`src/rtl/seven_segment_capture_if.sv`:
```
// Display-bus interface for seven_segment_capture.
// The master side drives the scanned segment/anode lines and observes the
// decoded results; the slave side is the capture block itself.
interface seven_segment_capture_if;
   logic [6:0]  seg;
   logic [3:0]  an;
   logic [15:0] digits;
   logic [3:0]  blank;
   logic [3:0]  bad_glyph;
   logic [3:0]  updated;
   logic        all_valid;
   logic [6:0]  value_bin;

   modport master (
      output seg, an,
      input  digits, blank, bad_glyph, updated, all_valid, value_bin
   );

   modport slave (
      input  seg, an,
      output digits, blank, bad_glyph, updated, all_valid, value_bin
   );
endinterface

```
`src/rtl/seven_segment_capture.sv`:
```
// seven_segment_capture: samples a multiplexed 4-digit 7-segment bus,
// filters scan transitions, decodes each glyph back to hex per digit
// position and forms position1*10 + position0 as a binary value.
// Optional macro CAPTURE_TIMEOUT_EN adds per-position staleness timeout.
module seven_segment_capture #(
   parameter int STABLE_CYCLES  = 16,
   parameter int AN_ACTIVE_LOW  = 1,
   parameter int SEG_ACTIVE_LOW = 1,
   parameter int TIMEOUT_CYCLES = 1048576
) (
   input  logic                   clk,
   input  logic                   rst_n,
   seven_segment_capture_if.slave bus
);

   localparam logic [15:0] STABLE_V  = 16'(STABLE_CYCLES);
   localparam logic [15:0] STABLE_M1 = 16'(STABLE_CYCLES - 1);

   // Glyph decode on the lit pattern gfedcba; returns {hit, value}
   function automatic logic [4:0] f_decode(input logic [6:0] lit);
      case (lit)
         7'b0111111: return {1'b1, 4'h0};
         7'b0000110: return {1'b1, 4'h1};
         7'b1011011: return {1'b1, 4'h2};
         7'b1001111: return {1'b1, 4'h3};
         7'b1100110: return {1'b1, 4'h4};
         7'b1101101: return {1'b1, 4'h5};
         7'b1111101: return {1'b1, 4'h6};
         7'b0000111: return {1'b1, 4'h7};
         7'b0100111: return {1'b1, 4'h7};
         7'b1111111: return {1'b1, 4'h8};
         7'b1101111: return {1'b1, 4'h9};
         7'b1100111: return {1'b1, 4'h9};
         7'b1110111: return {1'b1, 4'hA};
         7'b1111100: return {1'b1, 4'hB};
         7'b0111001: return {1'b1, 4'hC};
         7'b1011110: return {1'b1, 4'hD};
         7'b1111001: return {1'b1, 4'hE};
         7'b1110001: return {1'b1, 4'hF};
         default:    return 5'b0_0000;
      endcase
   endfunction

   // Two-digit decimal value; blank or non-decimal digits count as zero
   function automatic logic [6:0] f_bin(input logic [3:0] d1, input logic b1,
                                        input logic [3:0] d0, input logic b0);
      logic [3:0] v1;
      logic [3:0] v0;
      v1 = (b1 || (d1 > 4'd9)) ? 4'd0 : d1;
      v0 = (b0 || (d0 > 4'd9)) ? 4'd0 : d0;
      return (7'(v1) * 7'd10) + 7'(v0);
   endfunction

   logic [6:0]  r_seg_s1, r_seg_s2;
   logic [3:0]  r_an_s1, r_an_s2;
   logic [10:0] r_prev;
   logic [15:0] r_cnt;
   logic        r_commit;
   logic [3:0]  r_cmt_an;
   logic [6:0]  r_cmt_seg;
   logic [15:0] r_digits;
   logic [3:0]  r_blank;
   logic [3:0]  r_bad;
   logic [3:0]  r_updated;
   logic [3:0]  r_seen;
   logic        r_all_valid;
   logic [6:0]  r_value_bin;

   logic [3:0]  w_an;
   logic [6:0]  w_seg;
   logic [10:0] w_sample;
   logic        w_onehot;
   logic        w_same;
   logic        w_hit;
   logic [4:0]  w_dec;

   // Polarity normalisation: internally 1 means anode active / segment lit
   assign w_an     = (AN_ACTIVE_LOW  != 0) ? ~r_an_s2  : r_an_s2;
   assign w_seg    = (SEG_ACTIVE_LOW != 0) ? ~r_seg_s2 : r_seg_s2;
   assign w_sample = {w_an, w_seg};
   assign w_onehot = $onehot(w_an);
   assign w_same   = (w_sample == r_prev);
   assign w_hit    = w_onehot && w_same && (r_cnt == STABLE_M1);
   assign w_dec    = f_decode(r_cmt_seg);

   // Two-flop synchroniser on the raw bus lines
   always_ff @(posedge clk or negedge rst_n) begin
      if (!rst_n) begin
         r_seg_s1 <= '0;
         r_seg_s2 <= '0;
         r_an_s1  <= '0;
         r_an_s2  <= '0;
      end else begin
         r_seg_s1 <= bus.seg;
         r_seg_s2 <= r_seg_s1;
         r_an_s1  <= bus.an;
         r_an_s2  <= r_an_s1;
      end
   end

   // Stability counter: saturates at STABLE_CYCLES so a frame commits once
   always_ff @(posedge clk or negedge rst_n) begin
      if (!rst_n) begin
         r_prev    <= '0;
         r_cnt     <= '0;
         r_commit  <= 1'b0;
         r_cmt_an  <= '0;
         r_cmt_seg <= '0;
      end else begin
         r_prev    <= w_sample;
         r_commit  <= w_hit;
         r_cmt_an  <= w_an;
         r_cmt_seg <= w_seg;
         if (!w_onehot)
            r_cnt <= '0;
         else if (!w_same)
            r_cnt <= 16'd1;
         else if (r_cnt != STABLE_V)
            r_cnt <= r_cnt + 16'd1;
      end
   end

`ifdef CAPTURE_TIMEOUT_EN
   localparam int TW = $clog2(TIMEOUT_CYCLES + 1);
   localparam logic [TW-1:0] TO_V  = TW'(TIMEOUT_CYCLES);
   localparam logic [TW-1:0] TO_M1 = TW'(TIMEOUT_CYCLES - 1);
   logic [3:0][TW-1:0] r_to_cnt;
`endif

   // Commit stage: update the addressed digit slot and its status flags
   always_ff @(posedge clk or negedge rst_n) begin
      if (!rst_n) begin
         r_digits  <= '0;
         r_blank   <= 4'hF;
         r_bad     <= '0;
         r_updated <= '0;
         r_seen    <= '0;
`ifdef CAPTURE_TIMEOUT_EN
         r_to_cnt  <= '0;
`endif
      end else begin
         r_updated <= r_commit ? r_cmt_an : 4'b0000;
         for (int i = 0; i < 4; i++) begin
            if (r_commit && r_cmt_an[i]) begin
               r_seen[i] <= 1'b1;
               if (r_cmt_seg == 7'b0000000) begin
                  r_digits[4*i +: 4] <= 4'h0;
                  r_blank[i]         <= 1'b1;
                  r_bad[i]           <= 1'b0;
               end else if (w_dec[4]) begin
                  r_digits[4*i +: 4] <= w_dec[3:0];
                  r_blank[i]         <= 1'b0;
                  r_bad[i]           <= 1'b0;
               end else begin
                  r_blank[i]         <= 1'b0;
                  r_bad[i]           <= 1'b1;
               end
`ifdef CAPTURE_TIMEOUT_EN
               r_to_cnt[i] <= '0;
            end else if (r_to_cnt[i] != TO_V) begin
               r_to_cnt[i] <= r_to_cnt[i] + 1'b1;
               if (r_to_cnt[i] == TO_M1) begin
                  r_seen[i]  <= 1'b0;
                  r_blank[i] <= 1'b1;
               end
`endif
            end
         end
      end
   end

   // Summary outputs: all-valid flag and two-digit binary value
   always_ff @(posedge clk or negedge rst_n) begin
      if (!rst_n) begin
         r_all_valid <= 1'b0;
         r_value_bin <= '0;
      end else begin
         r_all_valid <= &r_seen;
         if (r_updated[0] || r_updated[1])
            r_value_bin <= f_bin(r_digits[7:4], r_blank[1], r_digits[3:0], r_blank[0]);
      end
   end

   assign bus.digits    = r_digits;
   assign bus.blank     = r_blank;
   assign bus.bad_glyph = r_bad;
   assign bus.updated   = r_updated;
   assign bus.all_valid = r_all_valid;
   assign bus.value_bin = r_value_bin;

endmodule

```
`src/flat_wrapper.sv`:
```
// flat-port wrapper written by rule: the top's interface ports become plain ports
module seven_segment_capture_flat 
#(
   parameter int STABLE_CYCLES  = 16,
   parameter int AN_ACTIVE_LOW  = 1,
   parameter int SEG_ACTIVE_LOW = 1,
   parameter int TIMEOUT_CYCLES = 1048576
)
  (clk, rst_n, bus_seg, bus_an, bus_digits, bus_blank, bus_bad_glyph, bus_updated, bus_all_valid, bus_value_bin);
  seven_segment_capture_if bus_i ();
  input  logic clk;
  input  logic rst_n;
  input wire logic [$bits(bus_i.seg)-1:0] bus_seg;
  input wire logic [$bits(bus_i.an)-1:0] bus_an;
  output wire logic [$bits(bus_i.digits)-1:0] bus_digits;
  output wire logic [$bits(bus_i.blank)-1:0] bus_blank;
  output wire logic [$bits(bus_i.bad_glyph)-1:0] bus_bad_glyph;
  output wire logic [$bits(bus_i.updated)-1:0] bus_updated;
  output wire logic [$bits(bus_i.all_valid)-1:0] bus_all_valid;
  output wire logic [$bits(bus_i.value_bin)-1:0] bus_value_bin;
  assign bus_i.seg = bus_seg;
  assign bus_i.an = bus_an;
  assign bus_digits = bus_i.digits;
  assign bus_blank = bus_i.blank;
  assign bus_bad_glyph = bus_i.bad_glyph;
  assign bus_updated = bus_i.updated;
  assign bus_all_valid = bus_i.all_valid;
  assign bus_value_bin = bus_i.value_bin;
  seven_segment_capture #(.STABLE_CYCLES(STABLE_CYCLES), .AN_ACTIVE_LOW(AN_ACTIVE_LOW), .SEG_ACTIVE_LOW(SEG_ACTIVE_LOW), .TIMEOUT_CYCLES(TIMEOUT_CYCLES)) u_core (.clk(clk), .rst_n(rst_n), .bus(bus_i));
endmodule
```
`config.mk`:
```
export PLATFORM = ihp-sg13g2
export DESIGN_NAME = seven_segment_capture_flat
export DESIGN_NICKNAME = d
export VERILOG_FILES = /design/src/rtl/seven_segment_capture_if.sv /design/src/rtl/seven_segment_capture.sv /design/src/flat_wrapper.sv
export SDC_FILE = /design/constraint.sdc
export NUM_CORES = 1
export LEC_CHECK = 0
export BUFFER_PORTS_ARGS = -buffer_cell sg13g2_buf_2
export CORE_ASPECT_RATIO = 0.5
export CORE_MARGIN = 22
export CORE_UTILIZATION = 58
export CTS_BUF_LIST = sg13g2_buf_8 sg13g2_buf_16
export DETAILED_ROUTE_END_ITERATION = 10
export HOLD_SLACK_MARGIN = 0.02
export MAX_ROUTING_LAYER = Metal4
export PLACE_DENSITY = 0.82
export RECOVER_POWER = 50
export SYNTH_ARGS = -nofsm -noshare
export SYNTH_HDL_FRONTEND = slang
export SYNTH_SLANG_ARGS = --single-unit
```
`constraint.sdc`:
```
create_clock -name clk -period 1.8 [get_ports clk]
set_input_delay 0.36 -clock clk [delete_from_list [all_inputs] [get_ports clk]]
set_output_delay 0.36 -clock clk [all_outputs]
set_load 0.005 [all_outputs]
```
==> results.md, run 1 <==
- Clk sinks: 90
- Critical path class: reg2reg
- Sequential share of the synthesized area: 0.595
- PwrDens: 551 mW/mm^2
- Clk_skew: 0.00358 ns
- Number of setup violations in the final report: 0
- Max Cap Violations: 0
- CP max-delay cell: dfrbpq_1
- Fin cells: 484
- First-pass GRT wire length: 18.5 mm
- HP Class: in2reg
- Initial DRC count: 125
- Failing checks: fanout limit
- CP top delay family: simple AND/OR/NAND/NOR gates
- Crit share post-route: 0.824
- ANT cells: 0
- HPWL Detailed: 8.54 mm
- Yosys reg bits: 90
- Routed Antenna Nets: 0
- Hold-fix buffers at CTS: 0
- Top post-synthesis cells by area: dfrbpq_1, o21ai_1, xor2_1
- Critical Path Start: u_core.r_prev[3]
- Max VDD drop: 4.21 mV
- I/O Buffers: 48
- Final RePlAce weighted congestion: 0.667
- Fraction of layout cells with a size suffix above 1: 0.134
- Post-Syn Area: 0.00741 sq mm
- Clock Tree Root: buf_8
- Leak: 278 nW
- Post-synthesis cell count: 397
- RSZ-0062 raised after global routing: no
- Synthesized net count: 410
- Metal3 routed WL: 5.25 mm
- Post-route setup TNS: 0 ns
- Wl on Metal2: 5.88 mm
- Arrival @ worst endpoint: 1.65 ns
- Die H: 124 um
- Tmin final: 1.48 ns
- Worst-path maximum fanout: 8
- DR vias/cell: 6.09
- Post-CTS setup buffer count: 0
- Die ar.: 0.0253 sq mm
- Number of max-fanout violations in the final report: 1
- Most frequent cells in the layout: dfrbpq_1, buf_2, o21ai_1, nand2_1, inv_1
- Final max-slew violation count: 0
- Worst-Skew Late Latency: 0.29 ns
- All-layer global routing usage: 0.0866
- Area grow syn2layout: 17.0%
- CTS Buf Count: 17
- DR WL/cell: 23.6 um
- Status: finished with violations
- Final total power: 4.78 mW
- Dominant cell type by area after synthesis: dfrbpq_1
- Clk buf depth: 2
- Fmax: 674 MHz
- Clock slew at reported path FFs: 0.03 ns
- Final Hold Vio Count: 0
- Reg2reg setup slack: 0.32 ns
- Post-CTS sizing: 0
- Antenna violations before repair: 0
- Post-Route WL: 11.4 mm
- Worst hold slack: 0.153 ns
- Tapcell Cnt: 0
- Yosys warns: 1
- Worst-Margin Slew: 0.333 ns
- CTS tree: done
- Gr ovfl total: 0
- Io pins: 49
- HP Start: bus_seg[1]
- R2r startpoint: u_core.r_prev[3]
- Worst endpoint required time: 1.97 ns
- Worst-path cell chain: buf_1, and2_1, nand2_1, o21ai_1, or4_1, buf_1, a21oi_1, a21oi_1
- Worst setup EP type: flop
- Final #Nets: 493
- Clock H-tree levels: 4
- DR DRC count: 0
- DR pass1 iterations: 4
- Vias in the first global route: 3032
- Placed insts: 461
- Max transition margin: 0.867
- Crit start category: flop
- Worst path max stage delay: 0.23 ns
- Initial core utilization: 0.615
- Vias: 2949
- DR WL Metal4: 293 um
- Largest net degree at the start of global routing: 17
- Share of Yosys cell area claimed by the top area cell type: 0.595
- # rows: 20
- Core area: 0.0120 sq mm
- Cell variety after synth: 30
- Syn Area/Cell: 18.7 sq um
- Commonest non-fill, non-tap cell in the layout: dfrbpq_1
- Die W: 204 um
- Worst Path Buf+Inv: 2
## worst paths after layout
| kind | endpoint | depth (start not counted) |
|---|---|---|
| worst min-delay path | u_core.r_seg_s1[1] | 1 |
| min in group asynchronous | u_core.r_an_s2[0] | 2 |
| worst max register to register | u_core.bus.digits[10] | 8 |
| max in group asynchronous | u_core.bus.updated[1] | 3 |
| worst max-delay path | u_core.bus.digits[10] | 8 |
| worst min register to register | u_core.r_seg_s2[1] | 0 |
## per-layer routing
layer / part of all wire / up-vias / GRT usage
Metal1: - / 1582 / -
Metal2: 0.51 / 1312 / 0.150
Metal3: 0.46 / 55 / 0.104
Metal4: 0.026 / 0 / 0.000702
Metal5: 0 / - / -
## power by group
part,total (mW),switching [mW],internal [mW]
Sequential,2.74,0.0204,2.72
Clock,1.92,0.587,1.34
Combinational,0.113,0.0686,0.0442
## state kept, by name, indices dropped and copies added (netlist names)
signal / cells
u_core.bus.digits: 16
u_core.r_an_s2: 4
u_core.r_prev: 10
u_core.bus.all_valid: 1
u_core.bus.blank: 4
u_core.r_seen: 4
u_core.bus.value_bin: 7
u_core.r_cnt: 16
u_core.bus.updated: 4
u_core.r_seg_s2: 7
u_core.r_seg_s1: 7
u_core.r_commit: 1
u_core.r_an_s1: 4
u_core.bus.bad_glyph: 4
u_core.r_cmt_an: 1
## synth_stat cells, drive strengths merged
cell type and instances:
and3 4, or4 1, or3 1, and4 3
mux2 11, nor4 5, inv 30, nand3 18
and2 11, or2 1, nor2b 6, a22oi 6
a21oi 18, nand4 9, a221oi 3, o21ai 39
nor3 6, dfrbpq 90, buf 15, a21o 4
xor2 24, xnor2 9, nand2 38, nor2 29
nand3b 3, nand2b 13
## layout make-up
class,count,area (sq um)
repair buffers,79,659
flip-flops and latches,90,4410
inverters,30,163
fillers,503,3380
clock buffers,17,749
multi-input cells,262,2650
clock inverters,6,32.7
## metrics by stage
stage | cell area (sq um) | setup slack, ns | util
2_1_floorplan | 7410 | 0.560 | -
3_3_place_gp | 7890 | 0.422 | 0.655
3_5_place_dp | 7890 | 0.360 | 0.655
4_1_cts | 8670 | 0.333 | 0.720
5_1_grt | 8670 | 0.170 | 0.719
6_report | 8670 | 0.316 | 0.719
## kinds of logic (layout without fill, tap and decap cells)
| logic type | Yosys count | count (layout) | synth area share |
|---|---|---|---|
| AOI/OAI and AO/OA | 70 | 70 | 0.0913 |
| xor gates and xnor gates | 33 | 33 | 0.0647 |
| buffers and inverters | 45 | 132 | 0.0465 |
| DFF | 90 | 90 | 0.595 |
| muxes | 11 | 11 | 0.0269 |
| and+or+nand+nor | 148 | 148 | 0.175 |
Power figures use the tool's default switching activity.
==> run 2, diff against run 1 <==
==> constraint.sdc (replaced) <==
create_clock -name clk -period 1.5 [get_ports clk]
set_input_delay 0.3 -clock clk [delete_from_list [all_inputs] [get_ports clk]]
set_output_delay 0.3 -clock clk [all_outputs]
set_load 0.005 [all_outputs]
==> run 2 against run 1 <==
Net effect:
- clock power increased by 20%
- combinational power up 25%
- via count increased by 1.4%
- largest cell class unchanged
- highest routed layer unchanged
- first-iteration DRC count grew 21%
- the flow still finishes with violations (fanout limit)
- global-route usage up 0.064 points
==> results.md, run 2 (same netlist as run 1, synthesis figures left out) <==
- Final setup slack of the worst path: 0.107 ns
- Post-route setup TNS: 0 ns
- # rows: 20
- Max transition margin: 0.900
- Worst hold slack: 0.0922 ns
- Worst-Margin Slew: 0.252 ns
- HP Class: in2reg
- First-pass GRT wire length: 18.4 mm
- Clk_skew: 0.00888 ns
- Area grow syn2layout: 17.6%
- Crit share post-route: 0.929
- CTS Buf Count: 17
- Sequential fraction of design power: 0.573
- Tapcell Cnt: 0
- Clk sinks: 90
- Number of setup violations in the final report: 0
- Die ar.: 0.0253 sq mm
- Clock slew at reported path FFs: 0.03 ns
- Worst endpoint required time: 1.67 ns
- Gr ovfl total: 0
- DR vias/cell: 6.12
- Arrival @ worst endpoint: 1.56 ns
- Pre-CTS WS: 0.160 ns
- Tmin final: 1.39 ns
- Final Cell Area: 0.00871 sq mm
- Critical path class: reg2reg
- Routed Antenna Nets: 0
- Clk buf depth: 2
- Most frequent cells in the layout: dfrbpq_1, buf_2, o21ai_1, nand2_1, inv_1
- Final #Nets: 498
- Worst-Skew Late Latency: 0.30 ns
- Fraction of layout cells with a size suffix above 1: 0.139
- FILL cells: 504
- Internal: 4.92 mW
- Crit start category: flop
- Max VDD drop: 17.7 mV
- Storage cell area: 0.00441 sq mm
- Clock Power Share: 0.403
- DR DRC count: 0
- Status: finished with violations
- Placed cell area: 0.00795 sq mm
- Commonest non-fill, non-tap cell in the layout: dfrbpq_1
- DR pass1 iterations: 4
- Post-CTS sizing: 0
- Fmax: 718 MHz
- Max Cap Violations: 0
- Antenna violations before repair: 0
- Worst setup EP type: flop
- Leak: 276 nW
- Worst-path maximum fanout: 7
- Number of max-fanout violations in the final report: 1
- Vias: 2991
- Hold-fix buffers at CTS: 0
- Clock H-tree levels: 4
- Die W: 204 um
- Initial DRC count: 151
- Combinational Power Share: 0.025
- Final RePlAce weighted congestion: 0.668
- RSZ-0062 raised after global routing: no
- Clock Tree Root: buf_8
- Final max-slew violation count: 0
- Largest net degree at the start of global routing: 17
- All-layer global routing usage: 0.0873
- Final total power: 5.74 mW
- Failing checks: fanout limit
- Reg2reg setup slack: 0.11 ns
- PwrDens: 659 mW/mm^2
- Post-CTS setup buffer count: 0
- I/O Buffers: 48
- Die H: 124 um
- HPWL Detailed: 8.56 mm
- Net Sw Frac: 0.142
- Post-Route WL: 11.5 mm
- CTS tree: done
- Footprint of the multi-input gates: 0.00265 sq mm
- Core area: 0.0120 sq mm
- Vias in the first global route: 2951
- Final Hold Vio Count: 0
- DR WL/cell: 23.6 um
- ANT cells: 0
- Io pins: 49
- Initial core utilization: 0.615
- Net Switching: 0.813 mW
## run 2: cell types whose count changed in the layout (fill, tap and decap cells not counted)
cell	change
buf_2	+3
buf_1	+2
## run 2: path summary, 6_finish.rpt
kind                                     from                       to  cells past startpoint
setup / recovery              u_core.r_cnt[0]         u_core.r_cnt[12]                      6
hold / removal                     bus_seg[4]       u_core.r_seg_s1[4]                      1
setup reg to reg              u_core.r_cnt[0]         u_core.r_cnt[12]                      6
hold reg to reg            u_core.r_seg_s1[5]       u_core.r_seg_s2[5]                      0
max in group asynchronous               rst_n        u_core.r_an_s2[0]                      3
min in group asynchronous               rst_n  u_core.bus.value_bin[6]                      1
## run 2: worst max-delay path, cell delays in order (launching register included)
cell and delay, ns:
dfrbpq_1 0.24, and4_1 0.21, and3_2 0.19, and4_1 0.27
nand4_1 0.18, xor2_1 0.13, nor2_1 0.05
## run 2: final cells by class
cell class,instances,area share
multi-input cells,262,0.305
clock buffers,17,0.0861
flip-flops and latches,90,0.506
repair buffers,84,0.0804
clock inverters,6,0.00375
inverters,30,0.0188
## run 2: layer usage
layer	vias to the layer above	wire length [um]	global-route usage
Metal4	0	291	0.00123
Metal5	-	0	-
Metal2	1344	5950	0.147
Metal1	1590	-	-
Metal3	57	5300	0.107
## run 2: power by group through the flow
stage	registers, mW	clock network [mW]	logic (mW)
3_3_place_gp	3.31	0	0.139
6_report	3.29	2.31	0.141
3_5_place_dp	3.31	0	0.142
5_1_grt	3.29	2.43	0.157
2_1_floorplan	3.30	0	0.0881
4_1_cts	3.29	2.34	0.143
## run 2: per-stage QoR
stage,utilization,instances
final,0.723,489
after global placement,0.660,466
after global routing,0.723,489
after floorplan,-,397
after CTS,0.725,489
after detailed placement,0.660,466
==> run 3, diff against run 2 <==
--- a/config.mk
+++ b/config.mk
@@ -14,7 +14,6 @@
 export HOLD_SLACK_MARGIN = 0.02
 export MAX_ROUTING_LAYER = Metal4
 export PLACE_DENSITY = 0.82
-export RECOVER_POWER = 50
 export SYNTH_ARGS = -nofsm -noshare
 export SYNTH_HDL_FRONTEND = slang
 export SYNTH_SLANG_ARGS = --single-unit
==> run 3 against run 2 <==
Net effect:
- clock skew increased by 0.00067 ns
- critical endpoint unchanged
- the run still ends with fanout limit unresolved
- power barely moved
- highest routed layer unchanged
- sequential cell count stayed put
- combinational power is essentially flat
- count of clock-buffer cells in the layout stayed put
- first-iteration DRC count is 4.0% lower
- critical path type unchanged
- final cell count stayed put
- global-route usage unchanged
- non-clock buffer count stayed put
- worst hold slack about the same
- largest power group unchanged
- clock power about the same
- utilization rose by 0.18 points
==> results.md, run 3 (same netlist as run 1, synthesis figures left out) <==
- Status: finished with violations
- Failing checks: fanout limit
- Worst-Skew Late Latency: 0.30 ns
- Worst-Margin Slew: 0.250 ns
- DR WL/cell: 23.5 um
- DR vias/cell: 6.10
- Initial core utilization: 0.615
- Worst hold slack: 0.0922 ns
- Gr ovfl total: 0
- Final total power: 5.74 mW
- RSZ-0062 raised after global routing: no
- Number of setup violations in the final report: 0
- All-layer global routing usage: 0.0873
- Placed cell area: 0.00795 sq mm
- CP max-delay cell: and4_1
- Antenna violations before repair: 0
- Die W: 204 um
- Largest net degree at the start of global routing: 17
- Leak: 275 nW
- Clk buf depth: 2
- Core area: 0.0120 sq mm
- PwrDens: 657 mW/mm^2
- Routed Antenna Nets: 0
- Critical path class: reg2reg
- Worst path max stage delay: 0.27 ns
- Die H: 124 um
- HP Class: in2reg
- Fmax: 718 MHz
- Number of max-fanout violations in the final report: 1
- Worst setup EP type: flop
- Reg2Reg Depth: 6
- Clk_skew: 0.00955 ns
- Worst-path cell chain: and4_1, and3_2, and4_1, nand4_1, xor2_1, nor2_1
- Tapcell Cnt: 0
- Hold-fix buffers at CTS: 0
- Max transition margin: 0.900
- Io pins: 49
- Commonest non-fill, non-tap cell in the layout: dfrbpq_1
- DR pass1 iterations: 4
- Clk sinks: 90
- Worst hold path cell count: 1
- Clock H-tree levels: 4
- Post-CTS setup buffer count: 0
- Final RePlAce weighted congestion: 0.668
- Storage cell area: 0.00441 sq mm
- Clock Tree Root: buf_8
- Arrival @ worst endpoint: 1.56 ns
- Fraction of layout cells with a size suffix above 1: 0.147
- First-pass GRT wire length: 18.4 mm
- Top cell by count, worst path: and4_1
- CTS tree: done
- Max VDD drop: 17.7 mV
- Final Hold Vio Count: 0
- Post-Route WL: 11.5 mm
- Post-CTS sizing: 0
- Vias in the first global route: 2951
- Post-route setup TNS: 0 ns
- Footprint of the multi-input gates: 0.00265 sq mm
- # rows: 20
- Initial DRC count: 145
- Most frequent cells in the layout: dfrbpq_1, buf_2, o21ai_1, nand2_1, inv_1
- Crit start category: flop
- Area grow syn2layout: 17.9%
- Final #Nets: 498
- DR DRC count: 0
- Vias: 2982
- Final max-slew violation count: 0
- Tmin final: 1.39 ns
- HPWL Detailed: 8.56 mm
- Max Cap Violations: 0
- FILL cells: 501
- Worst endpoint required time: 1.67 ns
- Die ar.: 0.0253 sq mm
- Crit share post-route: 0.929
- ANT cells: 0
- Final Core Density: 0.725
- Worst-path maximum fanout: 7
- I/O Buffers: 48
- CTS Buf Count: 17
- Clock slew at reported path FFs: 0.03 ns
- Final Cell Area: 0.00873 sq mm
-- run 3: cell count changes in the layout (fill, tap and decap cells not counted) --
cell	previous run	this run
buf_1	34	30
buf_2	50	53
buf_8	1	2
-- run 3: critical path: cells and delay by family (launching register included) --
| kind | cells | cell delay, ns |
|---|---|---|
| xor gates and xnor gates | 1 | 0.13 |
| and+or+nand+nor | 5 | 0.90 |
| DFF | 1 | 0.24 |
-- run 3: worst paths after layout --
check                                   start                       to  slack (ns)
min in group asynchronous               rst_n  u_core.bus.value_bin[6]        0.25
max                           u_core.r_cnt[0]         u_core.r_cnt[12]        0.11
max reg2reg                   u_core.r_cnt[0]         u_core.r_cnt[12]        0.11
min                                bus_seg[4]       u_core.r_seg_s1[4]        0.09
max in group asynchronous               rst_n         u_core.r_prev[5]        0.76
min reg2reg                u_core.r_seg_s1[5]       u_core.r_seg_s2[5]        0.19
-- run 3: cell type report --
cell class | count | area share
clock inverter | 6 | 0.00374
timing repair buffer | 84 | 0.0827
clock buffer | 17 | 0.0858
inverter | 30 | 0.0187
multi-input combinational | 262 | 0.304
sequential | 90 | 0.505
-- run 3: where the power goes --
| part | switching [mW] | total [mW] | internal [mW] |
|---|---|---|---|
| sequential | 0.0240 | 3.29 | 3.26 |
| clock | 0.702 | 2.31 | 1.61 |
| combinational | 0.0849 | 0.143 | 0.0585 |
-- run 3: routing by layer --
layer   GRT usage  routed length [um]
Metal4    0.00123                 294
Metal5          -                   0
Metal3      0.107                5300
Metal2      0.147                5920
-- run 3: stage by stage --
step / setup slack [ns] / instances
after global placement: 0.166 / 466
after global routing: 0.0253 / 489
final: 0.107 / 489
after floorplan: 0.260 / 397
after detailed placement: 0.160 / 466
after CTS: 0.102 / 489
